File: src/rtl/clockntrigger_multi_if.sv
// Bundles the per-channel trigger inputs, configuration fields and the
// divided-clock status outputs of the multi-channel triggered clock
// generator. All signals live in the fastclk domain except trigger, which
// is asynchronous and is synchronised inside the block.
interface clockntrigger_multi_if #(
    parameter int N_CH  = 4,
    parameter int DIV_W = 8,
    parameter int CNT_W = 8
);
    logic [N_CH-1:0]       trigger;
    logic [N_CH-1:0]       mode;
    logic [N_CH*DIV_W-1:0] divide;
    logic [N_CH*DIV_W-1:0] high_time;
    logic [N_CH*CNT_W-1:0] burst_len;
    logic [N_CH-1:0]       clk_out;
    logic [N_CH-1:0]       busy;
    logic [N_CH-1:0]       done;

    // Trigger source / configuration side.
    modport master (
        output trigger, mode, divide, high_time, burst_len,
        input  clk_out, busy, done
    );

    // Clock generator side.
    modport slave (
        input  trigger, mode, divide, high_time, burst_len,
        output clk_out, busy, done
    );
endinterface

File: src/rtl/clockntrigger_multi.sv
// Multi-channel triggered clock generator. Each channel synchronises its
// trigger, then runs an IDLE/RUN/FINISH FSM that produces a registered
// divided clock with programmable period and high time. Gated mode runs
// whole periods while the trigger stays high; burst mode launches a fixed
// number of periods on a trigger rising edge.
module clockntrigger_multi #(
    parameter int N_CH        = 4,
    parameter int DIV_W       = 8,
    parameter int CNT_W       = 8,
    parameter int SYNC_STAGES = 2
) (
    input logic                  fastclk,
    input logic                  reset,
    clockntrigger_multi_if.slave bus
);

    typedef enum logic [1:0] {
        IDLE   = 2'd0,
        RUN    = 2'd1,
        FINISH = 2'd2
    } state_t;

    logic [N_CH-1:0] clk_out_v;
    logic [N_CH-1:0] busy_v;
    logic [N_CH-1:0] done_v;

    for (genvar i = 0; i < N_CH; i++) begin : g_ch
        logic [SYNC_STAGES-1:0] sync_q;
        logic                   sync_prev_q;
        logic                   level;
        logic                   rise;

        logic                   mode_in;
        logic [DIV_W-1:0]       div_in;
        logic [DIV_W-1:0]       high_in;
        logic [CNT_W-1:0]       len_in;
        logic [DIV_W-1:0]       div_clamp;
        logic [DIV_W-1:0]       high_clamp;

        logic                   mode_q;
        logic [DIV_W-1:0]       div_q;
        logic [DIV_W-1:0]       high_q;
        logic [CNT_W-1:0]       len_q;

        state_t                 state_q, state_d;
        logic [DIV_W-1:0]       phase_q, phase_d;
        logic [CNT_W-1:0]       count_q, count_d;
        logic                   load;
        logic                   start;
        logic                   clk_q;
        logic                   done_q;

        assign mode_in = bus.mode[i];
        assign div_in  = bus.divide[i*DIV_W +: DIV_W];
        assign high_in = bus.high_time[i*DIV_W +: DIV_W];
        assign len_in  = bus.burst_len[i*CNT_W +: CNT_W];

        // Trigger synchroniser plus one extra flop for rising-edge detection.
        // NOTE: sequential state uses non-blocking assignments so every flop
        // samples pre-edge values and the chain shifts by exactly one stage.
        always_ff @(posedge fastclk or negedge reset) begin
            if (!reset) begin
                sync_q      <= '0;
                sync_prev_q <= 1'b0;
            end else begin
                sync_q      <= {sync_q[SYNC_STAGES-2:0], bus.trigger[i]};
                sync_prev_q <= sync_q[SYNC_STAGES-1];
            end
        end

        assign level = sync_q[SYNC_STAGES-1];
        assign rise  = level & ~sync_prev_q;
        assign start = mode_in ? rise : level;

        // Clamp the live configuration so a latched setting never yields a
        // zero-width or always-high pulse.
        always_comb begin
            div_clamp = (div_in < DIV_W'(2)) ? DIV_W'(2) : div_in;
            if (high_in == '0) begin
                high_clamp = DIV_W'(1);
            end else if (high_in >= div_clamp) begin
                high_clamp = div_clamp - DIV_W'(1);
            end else begin
                high_clamp = high_in;
            end
        end

        // Configuration captured once per run; later input changes are ignored.
        always_ff @(posedge fastclk or negedge reset) begin
            if (!reset) begin
                mode_q <= 1'b0;
                div_q  <= DIV_W'(2);
                high_q <= DIV_W'(1);
                len_q  <= '0;
            end else if (load) begin
                mode_q <= mode_in;
                div_q  <= div_clamp;
                high_q <= high_clamp;
                len_q  <= len_in;
            end
        end

        // Next-state logic: start detection, phase wrap and run termination.
        // NOTE: every signal gets a default before the case so no path
        // leaves one unassigned, which would otherwise infer a latch.
        always_comb begin
            state_d = state_q;
            phase_d = phase_q;
            count_d = count_q;
            load    = 1'b0;
            unique case (state_q)
                IDLE: begin
                    if (start) begin
                        load    = 1'b1;
                        phase_d = '0;
                        count_d = '0;
                        state_d = (mode_in && len_in == '0) ? FINISH : RUN;
                    end
                end
                RUN: begin
                    if (phase_q == div_q - DIV_W'(1)) begin
                        phase_d = '0;
                        if (mode_q) begin
                            count_d = count_q + CNT_W'(1);
                            if (count_q + CNT_W'(1) == len_q) state_d = FINISH;
                        end else if (!level) begin
                            state_d = FINISH;
                        end
                    end else begin
                        phase_d = phase_q + DIV_W'(1);
                    end
                end
                FINISH:  state_d = IDLE;
                default: state_d = IDLE;
            endcase
        end

        // FSM state and counters.
        always_ff @(posedge fastclk or negedge reset) begin
            if (!reset) begin
                state_q <= IDLE;
                phase_q <= '0;
                count_q <= '0;
            end else begin
                state_q <= state_d;
                phase_q <= phase_d;
                count_q <= count_d;
            end
        end

        // Registered outputs: divided clock from the current phase, and a
        // one-cycle done pulse on the FINISH -> IDLE transition.
        always_ff @(posedge fastclk or negedge reset) begin
            if (!reset) begin
                clk_q  <= 1'b0;
                done_q <= 1'b0;
            end else begin
                clk_q  <= (state_q == RUN) && (phase_q < high_q);
                done_q <= (state_q == FINISH);
            end
        end

        assign clk_out_v[i] = clk_q;
        assign busy_v[i]    = (state_q != IDLE);
        assign done_v[i]    = done_q;
    end

    assign bus.clk_out = clk_out_v;
    assign bus.busy    = busy_v;
    assign bus.done    = done_v;

endmodule

File: src/flat_wrapper.sv
// flat-port wrapper written by rule: the top's interface ports become plain ports
module clockntrigger_multi_flat 
#(
    parameter int N_CH        = 4,
    parameter int DIV_W       = 8,
    parameter int CNT_W       = 8,
    parameter int SYNC_STAGES = 2
)
  (fastclk, reset, bus_trigger, bus_mode, bus_divide, bus_high_time, bus_burst_len, bus_clk_out, bus_busy, bus_done);
  clockntrigger_multi_if #(.N_CH(N_CH), .DIV_W(DIV_W), .CNT_W(CNT_W)) bus_i ();
  input logic fastclk;
  input logic reset;
  input wire logic [$bits(bus_i.trigger)-1:0] bus_trigger;
  input wire logic [$bits(bus_i.mode)-1:0] bus_mode;
  input wire logic [$bits(bus_i.divide)-1:0] bus_divide;
  input wire logic [$bits(bus_i.high_time)-1:0] bus_high_time;
  input wire logic [$bits(bus_i.burst_len)-1:0] bus_burst_len;
  output wire logic [$bits(bus_i.clk_out)-1:0] bus_clk_out;
  output wire logic [$bits(bus_i.busy)-1:0] bus_busy;
  output wire logic [$bits(bus_i.done)-1:0] bus_done;
  assign bus_i.trigger = bus_trigger;
  assign bus_i.mode = bus_mode;
  assign bus_i.divide = bus_divide;
  assign bus_i.high_time = bus_high_time;
  assign bus_i.burst_len = bus_burst_len;
  assign bus_clk_out = bus_i.clk_out;
  assign bus_busy = bus_i.busy;
  assign bus_done = bus_i.done;
  clockntrigger_multi #(.N_CH(N_CH), .DIV_W(DIV_W), .CNT_W(CNT_W), .SYNC_STAGES(SYNC_STAGES)) u_core (.fastclk(fastclk), .reset(reset), .bus(bus_i));
endmodule
File: config.mk
export PLATFORM = ihp-sg13g2
export DESIGN_NAME = clockntrigger_multi_flat
export DESIGN_NICKNAME = d
export VERILOG_FILES = /design/src/rtl/clockntrigger_multi_if.sv /design/src/rtl/clockntrigger_multi.sv /design/src/flat_wrapper.sv
export SDC_FILE = /design/constraint.sdc
export NUM_CORES = 1
export LEC_CHECK = 0
export ABC_CLOCK_PERIOD_IN_PS = 1400
export BUFFER_PORTS_ARGS = -buffer_cell sg13g2_buf_2
export CAP_MARGIN = 15
export CORE_MARGIN = 20
export CORE_UTILIZATION = 48
export DETAILED_ROUTE_END_ITERATION = 6
export PLACE_DENSITY = 0.76
export RECOVER_POWER = 25
export SKIP_CTS_REPAIR_TIMING = 1
export SLEW_MARGIN = 20
export SYNTH_ARGS = -nofsm -noshare
export SYNTH_HDL_FRONTEND = slang
export SYNTH_SLANG_ARGS = --single-unit
File: constraint.sdc
create_clock -name fastclk -period 1.4 [get_ports fastclk]
set_input_delay 0.14 -clock fastclk [delete_from_list [all_inputs] [get_ports fastclk]]
set_output_delay 0.14 -clock fastclk [all_outputs]
set_load 0.1 [all_outputs]
Word level (Yosys, flattened, before mapping)
Cells that the tools add are included.
- bits in read-only memories: 0
- memories: 0
- word-level logic and storage cells: 232
- input bits: 106
- memory bits (writable): 0
- bits in latches: 0
- register bits after elaboration: 192
- multipliers: 0
- shift operators: 0
- add/subtract/negate cells: 16
- equality and inequality tests: 36
- muxes and demuxes: 76
- reduce and logical (&&, ||, !) cells: 40
- bitwise operators: 8
- div/mod/pow operators: 0
- magnitude comparators: 12
- operators by type and width (cell ; number):
    $mux 8 ; 28
    $pmux 8 s2 ; 8
    $add 8x1->8 const B ; 8
    $eq 8x8->1 ; 8
    $logic_not 8->1 ; 8
    $sub 8x1->8 const B ; 8
    $mux 2 ; 24
    $ge 8x8->1 ; 4
    $lt 8x2->1 const B ; 4
    $lt 8x8->1 ; 4
    $reduce_and 4->1 ; 8
    $ne 2x1->1 const B ; 12
    $ne 3x3->1 const B ; 8
    $pmux 2 s2 ; 4
    $reduce_bool 2->1 ; 8
    $mux 1 ; 12
    $eq 2x1->1 const B ; 4
    $eq 2x2->1 const B ; 4
    $logic_and 1x1->1 ; 8
    $logic_not 2->1 ; 4
    $reduce_and 2->1 ; 4
    $and 1x1->1 ; 4
    $not 1->1 ; 4

Logic depth before layout (Yosys ltp)
Gate-level depths: netlist (run 1).
- depth after elaboration: 6
- gate-level depth with buffers: 10

Least setup slack after synthesis (run 1)
No wires, ideal clock.
- path kind: register to register
- start point: register u_core.g_ch[2].state_q[0]
- end point: register u_core.g_ch[2].count_q[5]
- slack: -0.120 ns
- path buffers: 4
- library setup time: 0.124 ns
- arrival time: 1.396 ns
- data required time: 1.276 ns
- stages on the path, launching flop included: 11
- period minus slack after synthesis: 1.520 ns
- cells stage by stage: dfrbpq_1 > buf_1 > or2_1 > buf_1 > or2_1 > buf_1 > and2_1 > buf_1 > or4_1 > o21ai_1 > a21oi_1
- longest elaborated chain between the ends: 3
- ends and longest elaborated chain (element ; line ; text):
    start: declaration ; clockntrigger_multi.sv:45 ; state_t state_q, state_d;
    start signal: assignment ; clockntrigger_multi.sv:145 ; state_q <= state_d;
    $eq 2x1->1 or $logic_not 2->1 (tied branches) ; clockntrigger_multi.sv:111 ; unique case (state_q)
    $ne 2x1->1 (no line) or $reduce_bool 2->1 (tied branches) ; n/a ;
    $reduce_and 4->1 (no line) ; n/a ;
    end signal: assignment ; clockntrigger_multi.sv:147 ; count_q <= count_d;
    end: declaration ; clockntrigger_multi.sv:47 ; logic [CNT_W-1:0] count_q, count_d;
Parallel ways exist; a longest one is shown, timed or not.
A chain may end at the register's enable or synchronous reset.

Final worst setup path (run 1)
- start point: register u_core.g_ch[3].div_q[4]
- end point: register u_core.g_ch[3].phase_q[1]
- longest elaborated chain between the ends: 4
- ends and longest elaborated chain (element ; line ; text):
    start: declaration ; clockntrigger_multi.sv:41 ; logic [DIV_W-1:0] div_q;
    start signal: assignment ; clockntrigger_multi.sv:97 ; div_q <= div_clamp;
    $sub 8x1->8 ; clockntrigger_multi.sv:121 ; if (phase_q == div_q - DIV_W'(1)) begin
    $eq 8x8->1 ; clockntrigger_multi.sv:121 ;
    $mux 8 ; clockntrigger_multi.sv:121 ;
    $pmux 8 s2 ; clockntrigger_multi.sv:111 ;
    end signal: assignment ; clockntrigger_multi.sv:146 ; phase_q <= phase_d;
    end: declaration ; clockntrigger_multi.sv:46 ; logic [DIV_W-1:0] phase_q, phase_d;
No other way between the ends.

==> metrics.md, run 1 <==
| Metric | Value |
|---|---|
| Hold depth | `4` |
| Min-delay src | `bus_high_time[16]` |
| First-pass iteration count of the detailed router | `4` |
| Yosys cell types | `32` |
| Min-Delay Path Class | `input port to flip-flop` |
| Synth warn | `1` |
| Pins Over Slew Limit | `0` |
| Crit end category | `flip-flop` |
| WL Metal3 | `between 15000 and 20000 um` |
| DPL Wire Length | `between 30000 and 40000 um` |
| RSZ-0062 raised after global routing | `true` |
| Leak | `about 1400 nW` |
| Reg2reg setup slack | `-0.17 ns` |
| Initial antenna violation count | `0` |
| Metal4 wire len | `about 2400 um` |
| Final WS setup | `-0.1733 ns` |
| Port-buffer cells | `117` |
| Clock share of power | `a little over a fifth` |
| TritonCTS clock tree | `built` |
| Inserted Clock Buffers | `49` |
| Worst setup SP type | `flip-flop` |
| Reg-to-reg endpoint | `u_core.g_ch[3].phase_q[1]` |
| NetSw | `roughly 7.0 mW` |
| Fin crit period | `1.573 ns` |
| FF-to-FF path depth | `10` |
| Final WL | `45830 um` |
| Core Area | `about 46000 sq um` |
| Slew of the pin with the lowest slew margin | `roughly 0.34 ns` |
| Cell taking the most area after synthesis | `dfrbpq_1` |
| DR vias | `roughly 12000` |
| Initial Utilization | `about 49%` |
| Int Pwr | `17.46 mW` |
| H-tree depth | `5` |
| Antenna-violating nets left | `0` |
| Syn Nets | `1610` |
| Synth area leaders | `dfrbpq_1, mux2_1, o21ai_1` |
| Routed length per placed instance | `24.93 um` |
| GRT Total Usage | `8.551%` |
| Max transition margin | `between 80 and 90%` |
| Commonest cells after routing, fill and taps aside | `buf_1, dfrbpq_1, buf_2, nand2_1, o21ai_1` |
| Die Y | `roughly 260 um` |
| Violated checks | `max-fanout violations, negative setup slack` |
| Row count | `56` |
| Area Growth Syn to Fin | `20.16%` |
| # Taps | `0` |
| Power per Cell Area | `between 800 and 900 nW/um^2` |
| # nets final | `1946` |
| Vias/cell | `~6.4` |
| Endpoints failing hold | `0` |
| Max Freq | `roughly 0.64 GHz` |
| Peak VDD IR | `approximately 13 mV` |
| Most common cell after layout, fill and taps aside | `buf_1` |
| I/O Pins | `approximately 120` |
| Finished layout cell area | `around 27000 sq um` |
| Overflow after GRT | `0` |
| GPL Wtd Cong | `between 0.5 and 0.6` |
| Clk slew on worst S/H paths | `roughly 0.030 ns` |
| Antenna diodes | `0` |
| FILL cells | `about 2300` |
| Comb power frac | `roughly a third` |
| CP Class | `flip-flop to flip-flop` |
| Sw frac | `about 29%` |
| CP Max Fanout | `8` |
| Clk Latency, worst-skew pair | `around 0.38 ns` |
| 1st-iter DRT viols | `roughly 710` |
| First-pass GRT wire length | `just under 70000 um` |
| Max-fanout violation count | `1` |
| Maxcap violations | `0` |
| Drt drc | `0` |
| Clock sinks | `about 190` |
| Required @ worst endpoint | `approximately 1.7 ns` |
| Synth Flop Type | `dfrbpq_1` |
| Part of the power in registers | `between 40% and 50%` |
| Place WS | `-0.09532 ns` |
| Register area share after synthesis | `around two fifths` |
| Clock skew | `around 0.0082 ns` |
| Vias in the first global route | `about 11000` |
| Die ar. | `66260 sq um` |
| Placed Area | `between 20000 and 25000 sq um` |
| Synth Instances | `about 1500` |
| Period utilisation layout | `112.4%` |
| Status | `finished with violations` |
| Syn avg cell area | `~15 sq um` |
| Clock root buffer | `buf_8` |
| Post-layout util | `around three fifths` |
| Share of the synthesized area in the top cell type | `between 40% and 50%` |
| Arrival @ worst endpoint | `approximately 1.8 ns` |
| Share of layout cells above drive strength 1 | `between 10% and 20%` |
| Die width | `257.4 um` |
| Post-synthesis cell area | `around 23000 sq um` |
| Worst Hold Path EP | `u_core.g_ch[2].high_q[0]` |
| #FFs+latches synth | `around 190` |
| Max Root-Sink Buffers | `3` |
| Final setup vio count | `32` |
| Reg-to-reg startpoint | `u_core.g_ch[3].div_q[4]` |
| Metal2 WL | `around 25000 um` |
| Largest net degree at the start of global routing | `17` |
kinds of logic (layout without fill, tap and decap cells):
kind of cell | after synthesis | after routing | synth area share, %
mux | 114 | 114 | 9.117
flops | 192 | 192 | 41.46
xor+xnor | 64 | 64 | 4.095
buf+inv | 207 | 541 | 6.982
compound gates | 266 | 266 | 11.89
simple gates | 661 | 661 | 26.46
area by class of cell:
type,count,area (sq um),area share (%)
clock buffer,49,1504,5.517
inverter,77,419.1,1.537
multi-input combinational,1105,11900,43.67
sequential,192,9419,34.55
timing repair buffer,415,4015,14.73
synthesized netlist by cell type (34+ instances only):
master,count
a21oi_1,65
and2_1,34
buf_1,87
dfrbpq_1,192
inv_1,77
mux2_1,114
nand2_1,131
nand2b_1,57
nand3_1,67
nor2_1,99
nor2b_1,69
nor3_1,50
nor4_1,38
o21ai_1,126
xnor2_1,42
per-layer routing:
| metal | up-vias | GRT usage [%] | part of all wire [%] |
|---|---|---|---|
| Metal1 | 6003 | - | - |
| Metal4 | 2 | 0.1645 | 5.3 |
| Metal3 | 428 | 12.51 | 40 |
| Metal5 | - | 0 | 0.015 |
| Metal2 | 5348 | 22.63 | 55 |
critical path: stages, from the launching register on:
cell and delay (ns):
dfrbpq_1 0.25, xor2_1 0.19, or3_1 0.11, nand3_1 0.12, a21oi_1 0.11, and4_2 0.24
buf_1 0.11, buf_8 0.08, buf_8 0.07, o21ai_1 0.06, or2_1 0.10
per-stage QoR:
| step | power, mW | TNS (ns) | instances | hold slack [ns] |
|---|---|---|---|---|
| floorplan | 16.84 | 0 | 1504 | 0.1722 |
| global placement | 18.34 | -0.2046 | 1710 | 0.1839 |
| detailed placement | 18.72 | -1.483 | 1710 | 0.1850 |
| CTS | 23.90 | -1.698 | 1759 | -0.1717 |
| global route | 25.78 | -7.528 | 1838 | 0.002023 |
| finish | 24.49 | -2.579 | 1838 | 0.01558 |
power groups by stage:
| stage | Sequential (mW) | Combinational [mW] | Clock (mW) |
|---|---|---|---|
| after global placement | 11.3 | 7.02 | 0 |
| after floorplan | 10.9 | 5.96 | 0 |
| after CTS | 11.3 | 7.39 | 5.17 |
| final | 11.4 | 8.00 | 5.11 |
| after detailed placement | 11.4 | 7.34 | 0 |
| after global routing | 11.6 | 8.79 | 5.41 |
state kept, by name (all words and copies together), names as in the netlist, 8 cells and up:
| register | flops |
|---|---|
| u_core.g_ch.sync_q | 8 |
| u_core.g_ch.div_q | 32 |
| u_core.g_ch.high_q | 32 |
| u_core.g_ch.len_q | 32 |
| u_core.g_ch.state_q | 8 |
| u_core.g_ch.count_q | 32 |
| u_core.g_ch.phase_q | 32 |
how the worst max path moves through the flow:
stage,cells past startpoint,start,to,slack [ns]
after global placement,8,u_core.g_ch[3].div_q[3],u_core.g_ch[3].count_q[7],-0.03
after CTS,8,u_core.g_ch[3].div_q[3],u_core.g_ch[3].count_q[6],-0.11
after floorplan,10,u_core.g_ch[0].div_q[1],u_core.g_ch[0].count_q[0],0.001
after detailed placement,8,u_core.g_ch[3].div_q[3],u_core.g_ch[3].count_q[7],-0.1
after global routing,11,u_core.g_ch[3].div_q[3],u_core.g_ch[3].phase_q[2],-0.23
final,10,u_core.g_ch[3].div_q[4],u_core.g_ch[3].phase_q[1],-0.17
(Power assumes the default switching activity.)
==> inputs of run 2 (changes only) <==
ABC_AREA = 1   (was not set)
PLACE_DENSITY = 0.77   (was 0.76)
==> run 2 against run 1 <==
Against the previous run: the flow still finishes with violations (max-fanout violations, negative setup slack); cell count increased by 6.1%; clock power decreased by 1%; global-route usage decreased by 0.57 points; core utilization increased by 1.7 points; sequential power decreased by 29%; synthesized cell count increased by 6.5%; register-to-register slack improved by 0.02 ns; non-clock buffer count decreased by 64; via count decreased by 6.3%; flip-flop and latch count unchanged; critical path type unchanged; highest routed layer unchanged.
==> metrics.md, run 2 <==
| Metric | Value |
|---|---|
| Arrival @ worst endpoint | `1.80 ns (-0.03 ns)` |
| Synth cell count leaders | `nand2_1, inv_1, dfrbpq_1` |
| Worst setup SP type | `flip-flop` |
| CP Max Fanout | `7 (-1)` |
| CP Class | `flip-flop to flip-flop` |
| 1st-iter DRT viols | `471 (-34%)` |
| Syn avg cell area | `13.18 sq um (-13%)` |
| Vias/cell | `5.663 (-12%)` |
| Vias in the first global route | `10610 (-4.0%)` |
| GRT Total Usage | `7.979% (-0.57 points)` |
| First-pass iteration count of the detailed router | `5 (+1)` |
| Final WL | `40370 um (-12%)` |
| Final setup vio count | `54 (+69%)` |
| Routed length per placed instance | `20.70 um (-17%)` |
| Inserted Clock Buffers | `49 (unchanged)` |
| Place WS | `-0.1104 ns (-0.01509 ns)` |
| Initial antenna violation count | `0 (unchanged)` |
| Power per Cell Area | `585.1 nW/um^2 (-35%)` |
| Leak | `1210 nW (-11%)` |
| Period utilisation layout | `110.6% (-1.8 points)` |
| Fin Hold WS | `0.02126 ns (+0.005689 ns)` |
| Status | `finished with violations` |
| Drt drc | `0 (unchanged)` |
| Crit end category | `flip-flop` |
| Clk slew on worst S/H paths | `0.03 ns (about the same)` |
| Yosys cell types | `31 (-3.1%)` |
| Crit-path slowest cell | `dfrbpq_2` |
| Slowest stage delay, CP | `0.21 ns (-0.04 ns)` |
| Endpoints failing hold | `0 (unchanged)` |
| Register area share after synthesis | `44.55% (+3.1 points)` |
| Post-synthesis cell area | `21120 sq um (-6.9%)` |
| Synth area leaders | `dfrbpq_1, nand2_1, nor2_1` |
| RSZ-0062 raised after global routing | `true` |
| DPL Wire Length | `29670 um (-12%)` |
| Clock sinks | `192 (unchanged)` |
| GPL Wtd Cong | `0.5223 (+0.23%)` |
| Required @ worst endpoint | `1.66 ns (about the same)` |
| Share of the synthesized area in the top cell type | `44.55% (+3.1 points)` |
| I/O Pins | `118 (unchanged)` |
| Violated checks | `max-fanout violations, negative setup slack` |
| Crit. Startpoint | `u_core.g_ch[3].div_q[1]` |
| Maxcap violations | `0 (unchanged)` |
| Row count | `54 (-3.6%)` |
| Clock skew | `0.008150 ns (-0.00006567 ns)` |
| #FFs+latches synth | `192 (unchanged)` |
| Antenna-violating nets left | `0 (unchanged)` |
| Antenna diodes | `0 (unchanged)` |
| Pins Over Slew Limit | `0 (unchanged)` |
| Reg-to-reg startpoint | `u_core.g_ch[3].div_q[1]` |
| Min-Delay Path Class | `input port to flip-flop` |
| Slew of the pin with the lowest slew margin | `0.3178 ns (-0.01774 ns)` |
| Most Frequent Cell on Critical Path | `nand2_2` |
| First-pass GRT wire length | `61570 um (-11%)` |
| Clk Latency, worst-skew pair | `0.37 ns (about the same)` |
| Initial Utilization | `49.43% (about the same)` |
| FF-to-FF path depth | `14 (+4)` |
| Core Area | `42720 sq um (-7.0%)` |
| Fin crit period | `1.549 ns (-0.02451 ns)` |
| Most common cell after layout, fill and taps aside | `nand2_1` |
| Largest net degree at the start of global routing | `17 (unchanged)` |
| Cell Count, Final, Fillers Out | `1950 (+6.1%)` |
| Peak VDD IR | `23.73 mV (+78%)` |
| DR vias | `11040 (-6.3%)` |
| Reg-to-reg endpoint | `u_core.g_ch[3].count_q[7]` |
| Cell taking the most area after synthesis | `dfrbpq_1` |
| Max-fanout violation count | `1 (unchanged)` |
| Synth Flop Type | `dfrbpq_1` |
| Max Root-Sink Buffers | `3 (unchanged)` |
| TritonCTS clock tree | `built` |
| Synth warn | `1 (unchanged)` |
| Max Freq | `0.6457 GHz (+1.6%)` |
| Commonest cells after routing, fill and taps aside | `nand2_1, inv_1, dfrbpq_1, nor2_1, buf_1` |
| CP endpoint | `u_core.g_ch[3].count_q[7]` |
| # Taps | `0 (unchanged)` |
| Die width | `249.7 um (-3.0%)` |
| Die ar. | `62370 sq um (-5.9%)` |
| Port-buffer cells | `117 (unchanged)` |
| Reg2reg setup slack | `-0.15 ns (+0.02 ns)` |
| Critical-path cell list | `inv_4, nor2_2, nand4_1, buf_2, nor3_2, xor2_1, nand3_1, nor2b_2, nor2_2, inv_8, nand2_2, buf_8, nand2_2, nand2_2` |
| Clock root buffer | `buf_8` |
| Placed cells | `1801 (+5.3%)` |
| Die Y | `249.7 um (-3.0%)` |
| # nets final | `2058 (+5.8%)` |
| Final WS setup | `-0.1488 ns (+0.02451 ns)` |
| H-tree depth | `5 (unchanged)` |
| Most frequent cell after synthesis | `nand2_1` |
| Share of layout cells above drive strength 1 | `18.77% (+3.8 points)` |
| Synth Instances | `1602 (+6.5%)` |
| Area Growth Syn to Fin | `23.58%` |
| Overflow after GRT | `0 (unchanged)` |
| Syn Nets | `1708 (+6.1%)` |
| Max transition margin | `87.33% (+0.71 points)` |
run 2: worst min path at each step:
stage / start / endpoint / slack [ns] / cells past startpoint
floorplan: bus_trigger[0] / u_core.g_ch[0].sync_q[0] / 0.17 / 0
global placement: u_core.g_ch[1].sync_q[0] / u_core.g_ch[1].sync_q[1] / 0.19 / 0
detailed placement: u_core.g_ch[0].sync_q[0] / u_core.g_ch[0].sync_q[1] / 0.18 / 0
CTS: bus_trigger[3] / u_core.g_ch[3].sync_q[0] / -0.19 / 1
global route: bus_divide[20] / u_core.g_ch[2].div_q[4] / 0.006 / 3
finish: bus_divide[19] / u_core.g_ch[2].div_q[3] / 0.02 / 3
run 2: critical path, delay by kind of cell, from the launching register on:
family,cells,cell delay (ns)
XOR/XNOR,1,0.13
flip-flops,1,0.21
AND/OR/NAND/NOR,9,0.77
buffers and inverters,4,0.30
run 2: logic make-up after synthesis:
logic type | Yosys count | share of synthesized area, %
AOI/OAI and AO/OA | 178 | 8.020
xor gates and xnor gates | 64 | 4.400
buffers and inverters | 274 | 8.017
DFF | 192 | 44.55
muxes | 9 | 0.7734
and+or+nand+nor | 885 | 34.24
run 2: cell type report:
class                   count  area (sq um)
fillers                  2204         16620
flip-flops and latches    192          9431
multi-input cells        1136         10490
repair buffers            351          3384
inverters                 222          1285
clock buffers              49          1504
run 2: report_power, final:
group	switching (mW)	total, mW	internal [mW]
registers	0.219	8.15	7.93
clock network	1.67	5.06	3.39
logic	1.20	2.06	0.860
total	3.09	15.3	12.2
run 2: stage by stage:
| stage | setup TNS, ns | power [mW] | utilization (%) | area (sq um) |
|---|---|---|---|---|
| floorplan | 0 | 9.440 | - | 21130 |
| global placement | 0 | 10.01 | 53.35 | 22790 |
| detailed placement | -1.924 | 10.06 | 53.35 | 22790 |
| CTS | -3.294 | 15.17 | 56.87 | 24290 |
| global route | -10.65 | 15.83 | 61.09 | 26090 |
| finish | -4.290 | 15.27 | 61.09 | 26090 |
run 2: per-layer routing:
metal,GRT usage [%],routed length [um]
Metal2,19.92,22410
Metal3,12.66,16610
Metal4,0.1123,1327
Metal5,0,19
==> inputs of run 3 (changes only) <==
CORE_ASPECT_RATIO = 0.9   (was not set)
==> run 3 against run 2 <==
Against the previous run: the flow still finishes with violations (max-fanout violations, negative setup slack); sequential share of layout area shrank 0.10 points; via count grew 2.1%; critical path depth is the same; largest cell class unchanged; highest routed layer is now Metal4.
==> metrics.md, run 3 (same netlist as run 2, synthesis figures left out) <==
| Metric | Value |
|---|---|
| Delay-heaviest family, CP | `simple AND/OR/NAND/NOR gates` |
| Critical-path cell list | `inv_4, nor2_2, nand4_1, buf_2, o21ai_1, nor2_1, nor2_1, nand3_1, nor2_2, nor2_2, inv_4, nand2_2, nand2_1, nand2_1` |
| Most common cell after layout, fill and taps aside | `nand2_1` |
| Drt drc | `0 (unchanged)` |
| Crit-path slowest cell | `dfrbpq_2` |
| Initial Utilization | `49.61% (+0.18 points)` |
| Commonest cells after routing, fill and taps aside | `nand2_1, inv_1, dfrbpq_1, nor2_1, buf_1` |
| Max transition margin | `88.51% (+1.2 points)` |
| Crit path depth | `14 (unchanged)` |
| Share of layout cells above drive strength 1 | `19.07% (+0.30 points)` |
| Min-Delay Path Class | `input port to flip-flop` |
| CP Max Fanout | `8 (+1)` |
| Pins Over Slew Limit | `0 (unchanged)` |
| Crit. Startpoint | `u_core.g_ch[2].div_q[1]` |
| Reg2reg setup slack | `-0.13 ns (+0.02 ns)` |
| 1st-iter DRT viols | `567 (+20%)` |
| Place WS | `-0.1431 ns (-0.03271 ns)` |
| Antenna diodes | `0 (unchanged)` |
| Final setup vio count | `53 (-1.9%)` |
| Core Area | `42570 sq um (-0.36%)` |
| Row count | `51 (-5.6%)` |
| Max-fanout violation count | `1 (unchanged)` |
| Fin crit period | `1.532 ns (-0.01636 ns)` |
| Clock skew | `0.005086 ns (-0.003064 ns)` |
| Port-buffer cells | `117 (unchanged)` |
| First-pass GRT wire length | `63780 um (+3.6%)` |
| H-tree depth | `5 (unchanged)` |
| Reg-to-reg endpoint | `u_core.g_ch[2].count_q[0]` |
| DR vias | `11270 (+2.1%)` |
| Period utilisation layout | `109.5% (-1.2 points)` |
| Required @ worst endpoint | `1.64 ns (-0.02 ns)` |
| Area Growth Syn to Fin | `24.00%` |
| Largest net degree at the start of global routing | `17 (unchanged)` |
| Slew of the pin with the lowest slew margin | `0.2882 ns (-0.02958 ns)` |
| Max Freq | `0.6526 GHz (+1.1%)` |
| Worst setup SP type | `flip-flop` |
| Placed cells | `1810 (+0.50%)` |
| Setup TNS | `-2.819 ns (+1.471 ns)` |
| Slowest stage delay, CP | `0.20 ns (about the same)` |
| DPL Wire Length | `30700 um (+3.5%)` |
| GPL Wtd Cong | `0.5364 (+2.7%)` |
| Final WL | `41100 um (+1.8%)` |
| Die ar. | `62390 sq um (about the same)` |
| Clock sinks | `192 (unchanged)` |
| Maxcap violations | `0 (unchanged)` |
| Status | `finished with violations` |
| Vias/cell | `5.749 (+1.5%)` |
| Cell Count, Final, Fillers Out | `1961 (+0.56%)` |
| Overflow after GRT | `0 (unchanged)` |
| RSZ-0062 raised after global routing | `true` |
| Power per Cell Area | `585.7 nW/um^2 (+0.10%)` |
| FILL cells | `2233 (+1.3%)` |
| # Taps | `0 (unchanged)` |
| Routed length per placed instance | `20.96 um (+1.2%)` |
| Antenna-violating nets left | `0 (unchanged)` |
| Clock root buffer | `buf_8` |
| Clk Latency, worst-skew pair | `0.37 ns (about the same)` |
| Clk slew on worst S/H paths | `0.03 ns (about the same)` |
| Vias in the first global route | `10820 (+2.0%)` |
| CP Class | `flip-flop to flip-flop` |
| TritonCTS clock tree | `built` |
| Buf/Inv on CP | `3 (-1)` |
| Violated checks | `max-fanout violations, negative setup slack` |
| Max Root-Sink Buffers | `3 (unchanged)` |
| First-pass iteration count of the detailed router | `5 (unchanged)` |
| Leak | `1188 nW (-1.8%)` |
| Arrival @ worst endpoint | `1.78 ns (-0.02 ns)` |
| Crit end category | `flip-flop` |
| Reg-to-reg startpoint | `u_core.g_ch[2].div_q[1]` |
| Endpoints failing hold | `0 (unchanged)` |
| GRT Total Usage | `8.129% (+0.15 points)` |
| FF-to-FF path depth | `14 (unchanged)` |
| Total chip power | `15.34 mW (+0.44%)` |
| Initial antenna violation count | `0 (unchanged)` |
| # nets final | `2069 (+0.53%)` |
| Peak VDD IR | `15.26 mV (-36%)` |
| Final WS setup | `-0.1324 ns (+0.01636 ns)` |
| Die width | `261.1 um (+4.5%)` |
| CP endpoint | `u_core.g_ch[2].count_q[0]` |
| Most Frequent Cell on Critical Path | `nor2_2` |
| Die Y | `239.0 um (-4.3%)` |
| Inserted Clock Buffers | `49 (unchanged)` |
| I/O Pins | `118 (unchanged)` |
## run 3: cell count changes in the layout (fill, tap and decap cells not counted), moves of 3 or more
cell | previous run | this run
dlygate4sd3_1 | 50 | 47
buf_2 | 135 | 140
nor3_2 | 27 | 31
dfrbpq_1 | 178 | 175
nor3_1 | 25 | 21
buf_1 | 157 | 166
dfrbpq_2 | 14 | 17
## run 3: layout make-up
cell class | instances | area (sq um) | share of cell area, %
flip-flops and latches | 192 | 9437 | 36.04
multi-input cells | 1136 | 10500 | 40.10
repair buffers | 362 | 3455 | 13.19
clock buffers | 49 | 1504 | 5.745
inverters | 222 | 1288 | 4.920
## run 3: worst register-to-register path: stages (launching register included)
cell	delay, ns
dfrbpq_2	0.20
inv_4	0.03
nor2_2	0.06
nand4_1	0.10
buf_2	0.13
o21ai_1	0.14
nor2_1	0.07
nor2_1	0.07
nand3_1	0.11
nor2_2	0.10
nor2_2	0.08
inv_4	0.05
nand2_2	0.14
nand2_1	0.08
nand2_1	0.06
## run 3: routing by layer
layer	wire length [um]	global-route usage, %
Metal2	23090	20.46
Metal3	16800	12.82
Metal4	1211	0.04825
Metal5	0	0
## run 3: how the worst min path moves through the flow
| stage | start | end | cells past startpoint |
|---|---|---|---|
| floorplan | bus_trigger[0] | u_core.g_ch[0].sync_q[0] | 0 |
| global placement | u_core.g_ch[2].sync_q[0] | u_core.g_ch[2].sync_q[1] | 0 |
| detailed placement | u_core.g_ch[1].sync_q[0] | u_core.g_ch[1].sync_q[1] | 0 |
| CTS | bus_trigger[3] | u_core.g_ch[3].sync_q[0] | 1 |
| global route | bus_divide[7] | u_core.g_ch[0].div_q[7] | 3 |
| finish | bus_divide[23] | u_core.g_ch[2].div_q[7] | 3 |
## run 3: power breakdown
part | switching [mW] | total [mW] | internal [mW]
Sequential | 0.209 | 8.14 | 7.93
Clock | 1.65 | 5.04 | 3.39
Combinational | 1.25 | 2.15 | 0.895
Total | 3.12 | 15.3 | 12.2
## run 3: stage by stage
stage	utilization, %	hold WS, ns	instance area, sq um
floorplan	-	0.1722	21130
global placement	53.80	0.1863	22900
detailed placement	53.80	0.1862	22900
CTS	57.34	-0.1722	24410
global route	61.51	0.003857	26180
finish	61.51	0.009798	26180
